$ cat config.mk
export PLATFORM = ihp-sg13g2
export DESIGN_NAME = led_pulse_stretcher_flat
export DESIGN_NICKNAME = d
export VERILOG_FILES = /design/src/rtl/led_pulse_stretcher_pkg.sv /design/src/rtl/led_pulse_stretcher_if.sv /design/src/rtl/led_pulse_stretcher_channel.sv /design/src/rtl/led_pulse_stretcher.sv /design/src/flat_wrapper.sv
export SDC_FILE = /design/constraint.sdc
export NUM_CORES = 1
export LEC_CHECK = 0
export BUFFER_PORTS_ARGS = -buffer_cell sg13g2_buf_2
export CELL_PAD_IN_SITES_DETAIL_PLACEMENT = 0
export CELL_PAD_IN_SITES_GLOBAL_PLACEMENT = 1
export CORE_MARGIN = 25
export CORE_UTILIZATION = 46
export CTS_BUF_LIST = sg13g2_buf_8
export DETAILED_ROUTE_END_ITERATION = 8
export HOLD_SLACK_MARGIN = 0.06
export PLACE_DENSITY = 0.79
export SLEW_MARGIN = 20
export SYNTH_ARGS = -nofsm -noshare
export SYNTH_HDL_FRONTEND = slang
export SYNTH_SLANG_ARGS = --single-unit
$ cat constraint.sdc
create_clock -name clk -period 0.95 [get_ports clk]
set_input_delay 0.095 -clock clk [delete_from_list [all_inputs] [get_ports clk]]
set_output_delay 0.095 -clock clk [all_outputs]
set_load 0.005 [all_outputs]
$ cat src/rtl/led_pulse_stretcher_pkg.sv
// Shared types and sizing helpers for the LED pulse stretcher.
// Provides the per-channel state encoding and the width rule for the remaining-ticks counter.
package led_stretch_pkg;

  typedef enum logic [1:0] {
    ST_IDLE = 2'd0,
    ST_ON   = 2'd1,
    ST_GAP  = 2'd2
  } state_e;

  // Counter must hold the larger of the two reload values.
  function automatic int rem_width(input int hold_ticks, input int gap_ticks);
    int max_v;
    int w;
    max_v = (hold_ticks > gap_ticks) ? hold_ticks : gap_ticks;
    w     = $clog2(max_v + 1);
    return (w < 1) ? 1 : w;
  endfunction

endpackage

$ cat src/rtl/led_pulse_stretcher_if.sv
// Event-in / LED-out bundle between core logic and the pulse stretcher.
// The slave side is the stretcher; the master side is the event source and the pin driver.
interface led_pulse_stretcher_if #(
  parameter int WIDTH = 1
) ();

  logic [WIDTH-1:0] in;
  logic [WIDTH-1:0] out;
  logic [WIDTH-1:0] busy;

  modport master (
    output in,
    input  out,
    input  busy
  );

  modport slave (
    input  in,
    output out,
    output busy
  );

endinterface

$ cat src/rtl/led_pulse_stretcher_channel.sv
// One LED channel: hold on for HOLD_TICKS, force off for GAP_TICKS, and queue
// at most one further blink for events arriving while busy.
module led_stretch_channel
  import led_stretch_pkg::*;
#(
  parameter int HOLD_TICKS = 150,
  parameter int GAP_TICKS  = 50
) (
  input  logic clk,
  input  logic rst_n,
  input  logic tick_i,
  input  logic in_bit_i,
  output logic out_bit_o,
  output logic busy_bit_o
);

  localparam int RW = rem_width(HOLD_TICKS, GAP_TICKS);

  localparam logic [RW-1:0] HOLD_RELOAD = RW'(HOLD_TICKS);
  localparam logic [RW-1:0] GAP_RELOAD  = RW'(GAP_TICKS);
  localparam logic [RW-1:0] REM_ONE     = RW'(1);

  state_e        state_q;
  state_e        state_d;
  logic [RW-1:0] rem_q;
  logic [RW-1:0] rem_d;
  logic          pending_q;
  logic          pending_d;
  logic          out_q;
  logic          busy_q;

  // State, counter and queued-event registers.
  always_ff @(posedge clk or negedge rst_n) begin
    if (!rst_n) begin
      state_q   <= ST_IDLE;
      rem_q     <= '0;
      pending_q <= 1'b0;
    end else begin
      state_q   <= state_d;
      rem_q     <= rem_d;
      pending_q <= pending_d;
    end
  end

  // Next-state logic; every state leaves at rem==1 so rem never underflows.
  always_comb begin
    state_d   = state_q;
    rem_d     = rem_q;
    pending_d = pending_q;
    case (state_q)
      ST_IDLE: begin
        if (in_bit_i) begin
          state_d   = ST_ON;
          rem_d     = HOLD_RELOAD;
          pending_d = 1'b0;
        end else begin
          state_d   = ST_IDLE;
        end
      end
      ST_ON: begin
        pending_d = pending_q | in_bit_i;
        if (tick_i) begin
          if (rem_q == REM_ONE) begin
            state_d = ST_GAP;
            rem_d   = GAP_RELOAD;
          end else begin
            rem_d   = rem_q - REM_ONE;
          end
        end else begin
          rem_d = rem_q;
        end
      end
      ST_GAP: begin
        pending_d = pending_q | in_bit_i;
        if (tick_i) begin
          if (rem_q == REM_ONE) begin
            // An event on the exit cycle counts the same as a queued one.
            if (pending_q || in_bit_i) begin
              state_d   = ST_ON;
              rem_d     = HOLD_RELOAD;
              pending_d = 1'b0;
            end else begin
              state_d   = ST_IDLE;
              rem_d     = '0;
              pending_d = 1'b0;
            end
          end else begin
            rem_d = rem_q - REM_ONE;
          end
        end else begin
          rem_d = rem_q;
        end
      end
      default: begin
        state_d   = ST_IDLE;
        rem_d     = '0;
        pending_d = 1'b0;
      end
    endcase
  end

  // Pin drivers come straight from flops so they cannot glitch on state decode.
  always_ff @(posedge clk or negedge rst_n) begin
    if (!rst_n) begin
      out_q  <= 1'b0;
      busy_q <= 1'b0;
    end else begin
      out_q  <= (state_q == ST_ON);
      busy_q <= (state_q != ST_IDLE);
    end
  end

  assign out_bit_o  = out_q;
  assign busy_bit_o = busy_q;

endmodule

$ cat src/rtl/led_pulse_stretcher.sv
// LED pulse stretcher top: one free-running prescaler shared by WIDTH
// independent stretcher channels.
module led_pulse_stretcher #(
  parameter int WIDTH        = 1,
  parameter int TICK_CNT_MAX = 25000,
  parameter int HOLD_TICKS   = 150,
  parameter int GAP_TICKS    = 50
) (
  input  logic                  clk,
  input  logic                  rst_n,
  led_pulse_stretcher_if.slave  bus_if
);

  localparam int TW = (TICK_CNT_MAX > 1) ? $clog2(TICK_CNT_MAX) : 1;

  localparam logic [TW-1:0] TICK_LAST = TW'(TICK_CNT_MAX - 1);
  localparam logic [TW-1:0] TICK_ONE  = TW'(1);

  logic [TW-1:0]    tick_cnt_q;
  logic [TW-1:0]    tick_cnt_d;
  logic             tick_s;
  logic [WIDTH-1:0] out_s;
  logic [WIDTH-1:0] busy_s;

  assign tick_s = (tick_cnt_q == TICK_LAST);

  // Prescaler next value; wraps on the tick cycle and ignores channel activity.
  always_comb begin
    tick_cnt_d = tick_cnt_q;
    if (tick_s) begin
      tick_cnt_d = '0;
    end else begin
      tick_cnt_d = tick_cnt_q + TICK_ONE;
    end
  end

  // Prescaler register.
  always_ff @(posedge clk or negedge rst_n) begin
    if (!rst_n) begin
      tick_cnt_q <= '0;
    end else begin
      tick_cnt_q <= tick_cnt_d;
    end
  end

  for (genvar g = 0; g < WIDTH; g++) begin : g_ch
    led_stretch_channel #(
      .HOLD_TICKS (HOLD_TICKS),
      .GAP_TICKS  (GAP_TICKS)
    ) u_ch (
      .clk        (clk),
      .rst_n      (rst_n),
      .tick_i     (tick_s),
      .in_bit_i   (bus_if.in[g]),
      .out_bit_o  (out_s[g]),
      .busy_bit_o (busy_s[g])
    );
  end

  assign bus_if.out  = out_s;
  assign bus_if.busy = busy_s;

endmodule

$ cat src/flat_wrapper.sv
// flat-port wrapper written by rule: the top's interface ports become plain ports
module led_pulse_stretcher_flat 
#(
  parameter int WIDTH        = 1,
  parameter int TICK_CNT_MAX = 25000,
  parameter int HOLD_TICKS   = 150,
  parameter int GAP_TICKS    = 50
)
  (clk, rst_n, bus_if_in, bus_if_out, bus_if_busy);
  led_pulse_stretcher_if #(.WIDTH(WIDTH)) bus_if_i ();
  input  logic clk;
  input  logic rst_n;
  input wire logic [$bits(bus_if_i.in)-1:0] bus_if_in;
  output wire logic [$bits(bus_if_i.out)-1:0] bus_if_out;
  output wire logic [$bits(bus_if_i.busy)-1:0] bus_if_busy;
  assign bus_if_i.in = bus_if_in;
  assign bus_if_out = bus_if_i.out;
  assign bus_if_busy = bus_if_i.busy;
  led_pulse_stretcher #(.WIDTH(WIDTH), .TICK_CNT_MAX(TICK_CNT_MAX), .HOLD_TICKS(HOLD_TICKS), .GAP_TICKS(GAP_TICKS)) u_core (.clk(clk), .rst_n(rst_n), .bus_if(bus_if_i));
endmodule
==> flow_metrics.tcl, run 1 <==
set metrics [dict create \
    grt_start_max_net_pins 9 \
    finalWirelength_mm 5.549 \
    htree_levels 2 \
    ys_ff_latch 28 \
    detail_route.vias_per_cell 6.107 \
    worst-setup-path-type "flip-flop to flip-flop" \
    power_leakage_nw 154.1 \
    antenna_found_initial 0 \
    crit_family "simple AND/OR/NAND/NOR gates" \
    post-dp-hpwl_mm 4.130 \
    clk_latency_ns 0.15 \
    area_delta_synth_final_pct 31.10 \
    violated_checks "negative setup slack" \
    critPathBufInv 0 \
    count_of_cell_types_in_the_netlist 27 \
    cts_root_buffer "sg13g2_buf_8" \
    drt_pass1_iterations 4 \
    worstPathCellList "nor4_2 -> nand4_1 -> a22oi_1 -> nand3_1 -> a21oi_1" \
    tritoncts.num_buffers 5 \
    vias 1545 \
    drive_gt1_frac 0.2213 \
    dp_slack_ns -0.2201 \
    fin_skew_ns 0.005999 \
    clock_pin_slew_reported_for_the_worst_setup_and_hold_paths_after_clock_tree_synthesis_ns 0.03 \
    timing.final.setup_violations 20 \
    boundaryPins 5 \
    antenna_cells_inserted 0 \
    timing.critical_path.to_type "flip-flop" \
    worst_path_largest_cell_delay_ns 0.22 \
    clock_path_buffers 2 \
    grt_pass1_wl_mm 8.748 \
    initial_core_util 0.4753 \
    final-instance-count-excl-fill 253 \
    timing.slew.headroom 0.9066 \
    route.detailed.wl_per_inst_um 21.93 \
    arrival_ns 1.16 \
    mapped_cells 170 \
    fillers 309 \
    max_freq_ghz 0.8830 \
    timing.critical_path.fanout_max 4 \
    remaining_drc_errors 0 \
    drtIter0Drc 82 \
    rsz0062_at_grt "yes" \
    cts_tree "done" \
    port_buffer_cells 4 \
    fin_crit_ns 1.132 \
    design.die.area_sq_um 16240 \
    finalNetCount 255 \
    replace_congestion 0.4727 \
    worstHoldPathType "primary input to asynchronous set/reset pin" \
    netlist_area_sq_um 2760 \
    placement_rows 20 \
    synth.yosys.seq_area_share 0.4971 \
    fin_crit_sh 1.192 \
    cts.sink_count 28 \
    cpMaxStageDelayCell "sg13g2_nand4_1" \
    synth.net_count 173 \
    yosys_most_used_dff "sg13g2_dfrbpq_1" \
    timing_max_transition_violations_final 0 \
    tightest_slew_ns 0.2341 \
    global_route.usage.total 0.04835 \
    powerDensity_nw_per_um2 618.0 \
    n_tap_cell 0 \
    ant_nets 0 \
    final.setup.worst_slack_ns -0.1825 \
    worst-endpoint-required_ns 0.97 \
    number_of_global_route_vias_before_repair 1474 \
    max_capacitance_violation_count 0 \
    final_cell_mix "57 x sg13g2_buf_1, 20 x sg13g2_buf_2, 20 x sg13g2_dfrbpq_1" \
    synth-warning-count 1 \
    placed_cells_incl_taps 233 \
    status "complete, but fails checks" \
    die_height_um 127.5 \
    startpoint_type "flip-flop" \
    design.core.area_sq_um 5806 \
    synthesis.area_per_instance_sq_um 16.23 \
    gr-total-overflow 0 \
    most_frequent_standard_cell_in_the_layout_excluding_fill_and_tap_cells "sg13g2_buf_1" \
    timing_hold_violations_final 0 \
    drv_fanout 0 \
    die_w_um 127.5 \
    ir_drop_uv 5482 \
]
[power breakdown]
group | total [W] | internal [W] | switching, W
Sequential | 0.00152 | 0.00152 | 0.0000000000000000000577
Clock | 0.000691 | 0.000399 | 0.000292
Combinational | 0.0000269 | 0.00000778 | 0.0000191
[cell usage after synthesis (5+ instances only)]
| cell | n | share of area |
|---|---|---|
| sg13g2_o21ai_1 | 10 | 0.033 |
| sg13g2_inv_1 | 12 | 0.024 |
| sg13g2_dfrbpq_1 | 28 | 0.50 |
| sg13g2_xor2_1 | 6 | 0.032 |
| sg13g2_nor4_1 | 5 | 0.020 |
| sg13g2_nor2_1 | 17 | 0.045 |
| sg13g2_a21oi_1 | 11 | 0.036 |
| sg13g2_xnor2_1 | 9 | 0.047 |
| sg13g2_nand2b_1 | 6 | 0.020 |
| sg13g2_nand4_1 | 11 | 0.043 |
| sg13g2_nand3_1 | 13 | 0.043 |
| sg13g2_nand2_1 | 11 | 0.029 |
[metal layers]
layer / wire length (um) / up-vias / global-route usage
Metal1: - / 793 / -
Metal2: 3085 / 703 / 0.1341
Metal3: 2189 / 47 / 0.06738
Metal4: 263 / 2 / 0
Metal5: 10 / - / 0
[what timing repair did]
item,CTS,global route
hold buffers,0,0
pin swaps,23,26
hold endpoints to repair,0,0
endpoints found under the setup margin,21,21
setup buffers,11,6
gates resized for setup,13,15
[through the flow]
step	TNS (ns)	util	total power, W	instance area, sq um	hold WS, ns
2_1_floorplan	-0.4555	-	0.001534	2805	0.1920
3_3_place_gp	-1.547	0.5659	0.001557	3286	0.3097
3_5_place_dp	-2.318	0.5659	0.001558	3286	0.3108
4_1_cts	-1.451	0.6119	0.002248	3553	0.1934
5_1_grt	-3.491	0.6231	0.002297	3618	0.1947
6_report	-1.810	0.6231	0.002236	3618	0.1992
[worst reg2reg max path, stage by stage (launching register included)]
cell and delay, ns:
sg13g2_dfrbpq_2 0.19, sg13g2_nor4_2 0.21, sg13g2_nand4_1 0.22, sg13g2_a22oi_1 0.18, sg13g2_nand3_1 0.12, sg13g2_a21oi_1 0.09
[cells by family after synthesis]
logic type             Yosys count  synth area share
AND/OR/NAND/NOR                 81            0.2827
AO/OA/AOI/OAI                   29            0.1038
flip-flops                      28            0.4971
buffers and inverters           17           0.03748
XOR/XNOR                        15           0.07890
[registers in the layout, summed over array words and instances (netlist names)]
signal and cells:
u_core.g_ch.u_ch.state_q 2, u_core.tick_cnt_q 15, u_core.g_ch.u_ch.busy_bit_o 1, u_core.g_ch.u_ch.pending_q 1, u_core.g_ch.u_ch.rem_q 8, u_core.g_ch.u_ch.out_bit_o 1
[final cells by class]
type / count / area [sq um] / share of cell area
flip-flops and latches: 28 / 1386 / 0.3831
multi-input cells: 125 / 1375 / 0.3801
repair buffers: 80 / 656.8 / 0.1815
clock buffers: 5 / 117.9 / 0.03260
inverters: 12 / 65.32 / 0.01805
clock inverters: 3 / 16.33 / 0.004514
[path summary, 6_finish.rpt]
kind                                                           start                                          to  slack [ns]  cells past startpoint
min in group clk                                           bus_if_in  u_core.g_ch[0].u_ch.state_q[0]$_DFFE_PN0P_        0.30                      4
max in group asynchronous                                      rst_n             u_core.tick_cnt_q[14]$_DFF_PN0_        0.54                      2
max                         u_core.g_ch[0].u_ch.rem_q[3]$_DFFE_PN0P_    u_core.g_ch[0].u_ch.rem_q[2]$_DFFE_PN0P_       -0.18                      5
min                                                            rst_n             u_core.tick_cnt_q[11]$_DFF_PN0_        0.20                      1
min reg2reg                u_core.g_ch[0].u_ch.pending_q$_DFFE_PN0P_  u_core.g_ch[0].u_ch.state_q[0]$_DFFE_PN0P_        0.32                      2
max reg2reg                 u_core.g_ch[0].u_ch.rem_q[3]$_DFFE_PN0P_    u_core.g_ch[0].u_ch.rem_q[2]$_DFFE_PN0P_       -0.18                      5
(Power assumes the default switching activity.)
==> run 2, diff against run 1 <==
--- a/config.mk
+++ b/config.mk
@@ -9,11 +9,10 @@
 export CELL_PAD_IN_SITES_DETAIL_PLACEMENT = 0
 export CELL_PAD_IN_SITES_GLOBAL_PLACEMENT = 1
 export CORE_MARGIN = 25
-export CORE_UTILIZATION = 46
-export CTS_BUF_LIST = sg13g2_buf_8
+export CORE_UTILIZATION = 44
 export DETAILED_ROUTE_END_ITERATION = 8
 export HOLD_SLACK_MARGIN = 0.06
-export PLACE_DENSITY = 0.79
+export PLACE_DENSITY = 0.76
 export SLEW_MARGIN = 20
 export SYNTH_ARGS = -nofsm -noshare
 export SYNTH_HDL_FRONTEND = slang
==> run 2 against run 1 <==
  * The flow still finishes with violations (negative setup slack)
  * Register-to-register slack improved by 0.02 ns
  * First-iteration DRC count decreased by 27%
  * Via count decreased by 3.2%
  * Global-route usage decreased by 0.30 points
  * Final area increased by 0.30%
  * Critical path type unchanged
  * Highest routed layer unchanged
==> flow_metrics.tcl, run 2 (synthesis gave the netlist of run 1 again) <==
set metrics [dict create \
    launch_point_of_the_critical_path "u_core.tick_cnt_q[4]$_DFF_PN0_" \
    cpMaxStageDelayCell "sg13g2_or4_1" \
    timing_max_transition_violations_final 0 \
    fillers 321 \
    port_buffer_cells 4 \
    status "complete, but fails checks" \
    cts_root_buffer "sg13g2_buf_4" \
    rsz0062_at_grt "yes" \
    route.detailed.wl_per_inst_um 20.08 \
    r2r-end "u_core.g_ch[0].u_ch.rem_q[7]$_DFFE_PN0P_" \
    timing.slew.headroom 0.9081 \
    clock_path_buffers 2 \
    ir_drop_uv 6647 \
    drv_fanout 0 \
    clk_latency_ns 0.20 \
    remaining_drc_errors 0 \
    drt_pass1_iterations 4 \
    drive_gt1_frac 0.2239 \
    detail_route.wirelength.metal2_mm 2.720 \
    antenna_cells_inserted 0 \
    antenna_found_initial 0 \
    placement_rows 20 \
    power_leakage_nw 163.1 \
    timing.final.setup_violations 21 \
    initial_core_util 0.4637 \
    post-dp-hpwl_mm 3.924 \
    worst-endpoint-required_ns 1.04 \
    grt_start_max_net_pins 9 \
    arrival_ns 1.20 \
    most_frequent_standard_cell_in_the_layout_excluding_fill_and_tap_cells "sg13g2_buf_1" \
    groute.layer.metal4.usage 0 \
    violated_checks "negative setup slack" \
    n_tap_cell 0 \
    finalNetCount 261 \
    top_usage_layer "Metal2" \
    total_of_hold_buffers_inserted_after_clock_tree_synthesis 0 \
    final.setup.worst_slack_ns -0.1631 \
    cts.sink_count 28 \
    timing.critical_path.to_type "flip-flop" \
    timing_hold_violations_final 0 \
    area_delta_synth_final_pct 31.49 \
    critical_path.reg2reg.startpoint "u_core.tick_cnt_q[4]$_DFF_PN0_" \
    fin_total_pwr_w 0.002024 \
    worst_path_largest_cell_delay_ns 0.25 \
    design.die.area_sq_um 16690 \
    fin_crit_sh 1.172 \
    die_height_um 129.2 \
    worstHoldPathType "primary input to asynchronous set/reset pin" \
    worstPathCellList "nand2b_1 -> or4_1 -> buf_2 -> buf_1 -> nor3_1 -> o21ai_1 -> a21o_1" \
    timing.critical_path.fanout_max 3 \
    metal3_length_mm 2.332 \
    die_w_um 129.2 \
    worst-setup-path-type "flip-flop to flip-flop" \
    globalRoutemetal2Util 0.1070 \
    largest-register "u_core.tick_cnt_q" \
    finalWirelength_mm 5.200 \
    startpoint_type "flip-flop" \
    boundaryPins 5 \
    max_capacitance_violation_count 0 \
    ant_nets 0 \
    grt_pass1_wl_mm 8.496 \
    fin_skew_ns 0.006853 \
    tightest_slew_ns 0.2305 \
    largest_reg_flops 15 \
    r2r_setup_slack_ns -0.16 \
    gr-total-overflow 0 \
    powerDensity_nw_per_um2 557.7 \
    design.core.area_sq_um 5951 \
    cts_tree "done" \
    max_freq_ghz 0.8984 \
    global_route.usage.total 0.04535 \
    number_of_global_route_vias_before_repair 1507 \
    groute.layer.metal3.usage 0.07766 \
    clock_pin_slew_reported_for_the_worst_setup_and_hold_paths_after_clock_tree_synthesis_ns 0.05 \
    drtIter0Drc 60 \
    vias 1496 \
    rr_worst_depth 7 \
    tritoncts.num_buffers 5 \
    final_core_util 0.6098 \
    fin_crit_ns 1.113 \
    top_regs "u_core.tick_cnt_q x15, u_core.g_ch.u_ch.rem_q x8, u_core.g_ch.u_ch.state_q x2" \
    detail_route.vias_per_cell 5.776 \
    replace_congestion 0.4432 \
    wl_metal4_um 136 \
    htree_levels 2 \
    final_cell_mix "62 x sg13g2_buf_1, 23 x sg13g2_buf_2, 21 x sg13g2_dfrbpq_1" \
]
run 2: cell count changes in the layout (fill, tap and decap cells not counted), sizes merged:
cell,previous run,this run
inv,15,12
buf,85,94
run 2: per-layer routing:
| metal | part of all wire | up-vias |
|---|---|---|
| Metal3 | 0.45 | 30 |
| Metal4 | 0.026 | 3 |
| Metal1 | - | 801 |
| Metal2 | 0.52 | 662 |
| Metal5 | 0.0019 | - |
run 2: power by group:
part	internal (W)	switching, W	total (W)
Sequential	0.00151	0.0000000000000000000579	0.00151
Clock	0.000230	0.000256	0.000487
Combinational	0.00000747	0.0000186	0.0000261
run 2: worst max-delay path: cells and delay by family (launching register included):
kind | cells | cell delay (ns)
buffers and inverters | 2 | 0.17
AOI/OAI and AO/OA | 2 | 0.19
and+or+nand+nor | 3 | 0.46
DFF | 1 | 0.20
run 2: how the worst max path moves through the flow:
| stage | slack [ns] | to |
|---|---|---|
| floorplan | -0.07 | u_core.g_ch[0].u_ch.rem_q[2]$_DFFE_PN0P_ |
| global placement | -0.16 | u_core.g_ch[0].u_ch.rem_q[0]$_DFFE_PN0P_ |
| detailed placement | -0.19 | u_core.g_ch[0].u_ch.rem_q[0]$_DFFE_PN0P_ |
| CTS | -0.13 | u_core.g_ch[0].u_ch.rem_q[4]$_DFFE_PN0P_ |
| global route | -0.24 | u_core.g_ch[0].u_ch.state_q[0]$_DFFE_PN0P_ |
| finish | -0.16 | u_core.g_ch[0].u_ch.rem_q[7]$_DFFE_PN0P_ |
run 2: through the flow:
step	cells	hold WS (ns)	setup TNS [ns]	setup WS (ns)	area (sq um)
3_3_place_gp	231	0.3018	-1.710	-0.1561	3268
4_1_cts	248	0.1059	-1.897	-0.1339	3493
5_1_grt	259	0.1032	-3.966	-0.2393	3629
6_report	259	0.1090	-2.341	-0.1631	3629
2_1_floorplan	170	0.1920	-0.4555	-0.06680	2805
3_5_place_dp	231	0.3070	-2.362	-0.1917	3268
run 2: final cells by class:
class	instances	area, sq um	share of cell area
flip-flops and latches	28	1384	0.3815
repair buffers	86	713.1	0.1965
clock buffers	8	94.35	0.02600
inverters	12	65.32	0.01800
multi-input cells	125	1372	0.3780
run 2: what timing repair did:
action	in CTS	in global routing
gates resized for setup	13	13
pin swaps	19	28
setup buffers	9	12
gates cloned	0	0
setup endpoints to repair	21	21
==> run 3, diff against run 2 <==
--- a/config.mk
+++ b/config.mk
@@ -5,14 +5,15 @@
 export SDC_FILE = /design/constraint.sdc
 export NUM_CORES = 1
 export LEC_CHECK = 0
-export BUFFER_PORTS_ARGS = -buffer_cell sg13g2_buf_2
 export CELL_PAD_IN_SITES_DETAIL_PLACEMENT = 0
 export CELL_PAD_IN_SITES_GLOBAL_PLACEMENT = 1
 export CORE_MARGIN = 25
-export CORE_UTILIZATION = 44
+export CORE_UTILIZATION = 46
+export CTS_BUF_LIST = sg13g2_buf_8
 export DETAILED_ROUTE_END_ITERATION = 8
+export DONT_BUFFER_PORTS = 1
 export HOLD_SLACK_MARGIN = 0.06
-export PLACE_DENSITY = 0.76
+export PLACE_DENSITY = 0.78
 export SLEW_MARGIN = 20
 export SYNTH_ARGS = -nofsm -noshare
 export SYNTH_HDL_FRONTEND = slang
==> run 3 against run 2 <==
  * Die area fell by 2.7%
  * Clock power grew 40%
  * Critical path type unchanged
  * Sequential power is essentially flat
  * Utilization up 0.40 points
  * The run still ends with negative setup slack unresolved
  * Flip-flop and latch count stayed put
  * First-iteration DRC count fell by 25%
  * Hold slack worse by 0.060 ns
==> flow_metrics.tcl, run 3 (synthesis gave the netlist of run 1 again) <==
set metrics [dict create \
    status "complete, but fails checks" \
    violated_checks "negative setup slack" \
    grt_pass1_wl_mm 8.841 \
    largest_reg_flops 15 \
    most_frequent_standard_cell_in_the_layout_excluding_fill_and_tap_cells "sg13g2_buf_1" \
    dpl_cell_area_sq_um 3182 \
    finalNetCount 245 \
    timing.critical_path.to_type "flip-flop" \
    placement_rows 20 \
    startpoint_type "flip-flop" \
    timing_hold_violations_final 0 \
    worst-setup-path-type "flip-flop to flip-flop" \
    detail_route.vias_per_cell 6.185 \
    design.core.area_sq_um 5806 \
    fin_hold_ws_ns 0.04846 \
    drive_gt1_frac 0.2099 \
    design.die.area_sq_um 16240 \
    global_route.usage.total 0.04759 \
    top_layer "Metal4" \
    top_regs "u_core.tick_cnt_q x15, u_core.g_ch.u_ch.rem_q x8, u_core.g_ch.u_ch.state_q x2" \
    final-instance-count-excl-fill 243 \
    powerDensity_nw_per_um2 620.9 \
    layout.cell_area.non_filler_sq_um 3563 \
    power.clock.fraction 0.309 \
    clock_pin_slew_reported_for_the_worst_setup_and_hold_paths_after_clock_tree_synthesis_ns 0.03 \
    fin_crit_sh 1.149 \
    r2r-end "u_core.g_ch[0].u_ch.rem_q[1]$_DFFE_PN0P_" \
    drtIter0Drc 45 \
    total_switching_power_w 0.0002892 \
    port_buffer_cells 0 \
    metal3_length_mm 2.410 \
    die_w_um 127.5 \
    max_freq_ghz 0.9164 \
    timing_max_transition_violations_final 0 \
    drt_pass1_iterations 4 \
    wl_metal4_um 195 \
    cts_tree "done" \
    power.internal_w 0.001923 \
    timing.final.setup_violations 21 \
    detail_route.wirelength.metal2_mm 2.872 \
    grt_start_max_net_pins 23 \
    tritoncts.num_buffers 5 \
    final_cell_mix "48 x sg13g2_buf_1, 24 x sg13g2_dfrbpq_1, 16 x sg13g2_buf_2" \
    route.detailed.wl_per_inst_um 22.54 \
    dp_slack_ns -0.1925 \
    worst-endpoint-required_ns 0.96 \
    tightest_slew_ns 0.2046 \
    worstHoldPathType "primary input to asynchronous set/reset pin" \
    drv_fanout 0 \
    ir_drop_uv 12850 \
    timing.slew.headroom 0.9184 \
    r2r_setup_slack_ns -0.14 \
    boundaryPins 5 \
    power_leakage_nw 162.7 \
    cts.sink_count 28 \
    final.setup.worst_slack_ns -0.1412 \
    placed_cells_incl_taps 221 \
    arrival_ns 1.11 \
    area_delta_synth_final_pct 29.13 \
    fin_skew_ns 0.005338 \
    antenna_cells_inserted 0 \
    cts_root_buffer "sg13g2_buf_8" \
    rsz0062_at_grt "yes" \
    sequentialPowerShare 0.686 \
    worstSetupEndpoint "u_core.g_ch[0].u_ch.rem_q[1]$_DFFE_PN0P_" \
    post-dp-hpwl_mm 3.727 \
    die_height_um 127.5 \
    htree_levels 2 \
    vias 1503 \
    clock_path_buffers 2 \
    fillers 290 \
    final_core_util 0.6138 \
    ant_nets 0 \
    initial_core_util 0.4753 \
    timing.critical_path.fanout_max 4 \
    antenna_found_initial 0 \
    replace_congestion 0.4859 \
    rr_worst_depth 6 \
    launch_point_of_the_critical_path "u_core.tick_cnt_q[3]$_DFF_PN0_" \
    largest-register "u_core.tick_cnt_q" \
    n_tap_cell 0 \
    fin_crit_ns 1.091 \
    remaining_drc_errors 0 \
    clk_latency_ns 0.15 \
    power.share.combinational 0.005 \
    critical_path.reg2reg.startpoint "u_core.tick_cnt_q[3]$_DFF_PN0_" \
    gr-total-overflow 0 \
    power.switching_fraction 0.1307 \
    max_capacitance_violation_count 0 \
    finalWirelength_mm 5.477 \
    number_of_global_route_vias_before_repair 1566 \
]
==> run 3: changes by cell type in the layout (fill, tap and decap cells not counted), moves of 2 or more <==
cell,change
sg13g2_inv_1,+3
sg13g2_nor2_1,-3
sg13g2_buf_8,+5
sg13g2_buf_4,-5
sg13g2_nor2_2,+3
sg13g2_buf_2,-7
sg13g2_dfrbpq_2,-3
sg13g2_buf_1,-14
sg13g2_dlygate4sd3_1,+2
sg13g2_dfrbpq_1,+3
==> run 3: layer usage <==
metal	track usage	up-vias
Metal1	-	768
Metal3	0.08028	48
Metal2	0.1138	687
Metal4	0	0
Metal5	0	-
==> run 3: worst min path at each step <==
stage	from	endpoint	slack (ns)	depth (start not counted)
2_1_floorplan	rst_n	u_core.g_ch[0].u_ch.busy_bit_o$_DFF_PN0_	0.19	0
3_3_place_gp	rst_n	u_core.g_ch[0].u_ch.rem_q[4]$_DFFE_PN0P_	0.21	0
3_5_place_dp	rst_n	u_core.g_ch[0].u_ch.rem_q[5]$_DFFE_PN0P_	0.21	0
4_1_cts	rst_n	u_core.g_ch[0].u_ch.rem_q[0]$_DFFE_PN0P_	0.06	0
5_1_grt	rst_n	u_core.g_ch[0].u_ch.rem_q[0]$_DFFE_PN0P_	0.06	0
6_report	rst_n	u_core.g_ch[0].u_ch.rem_q[0]$_DFFE_PN0P_	0.05	0
==> run 3: layout make-up <==
class | count | area [sq um] | area share
clock buffer | 5 | 117.9 | 0.03310
sequential | 28 | 1379 | 0.3870
inverter | 12 | 65.32 | 0.01833
multi-input combinational | 125 | 1383 | 0.3880
clock inverter | 3 | 16.33 | 0.004582
timing repair buffer | 70 | 602.4 | 0.1690
==> run 3: repair_timing <==
| item | CTS | global route |
|---|---|---|
| setup buffers | 10 | 6 |
| hold endpoints to repair | 6 | 0 |
| endpoints found under the setup margin | 21 | 22 |
| pin swaps | 21 | 25 |
| resized for setup | 13 | 17 |
| gates cloned | 0 | 0 |
| hold buffers | 2 | 0 |
==> run 3: worst max-delay path: stages, from the launching register on <==
cell	delay, ns
sg13g2_dfrbpq_2	0.19
sg13g2_nand2b_1	0.12
sg13g2_or4_1	0.25
sg13g2_buf_2	0.10
sg13g2_nor2_2	0.11
sg13g2_o21ai_1	0.09
sg13g2_o21ai_1	0.10
==> run 3: per-stage QoR <==
| step | setup TNS [ns] | power (W) |
|---|---|---|
| after floorplan | -0.4555 | 0.001534 |
| after global placement | -2.252 | 0.001534 |
| after detailed placement | -2.853 | 0.001534 |
| after CTS | -1.997 | 0.002230 |
| after global routing | -3.812 | 0.002272 |
| final | -2.061 | 0.002212 |
==> run 3: power groups by stage <==
stage | clock (W) | sequential [W] | combinational (W)
floorplan | 0 | 0.00153 | 0.00000195
global placement | 0 | 0.00153 | 0.00000202
detailed placement | 0 | 0.00153 | 0.00000207
CTS | 0.000701 | 0.00152 | 0.0000119
global route | 0.000743 | 0.00152 | 0.0000125
finish | 0.000683 | 0.00152 | 0.0000115
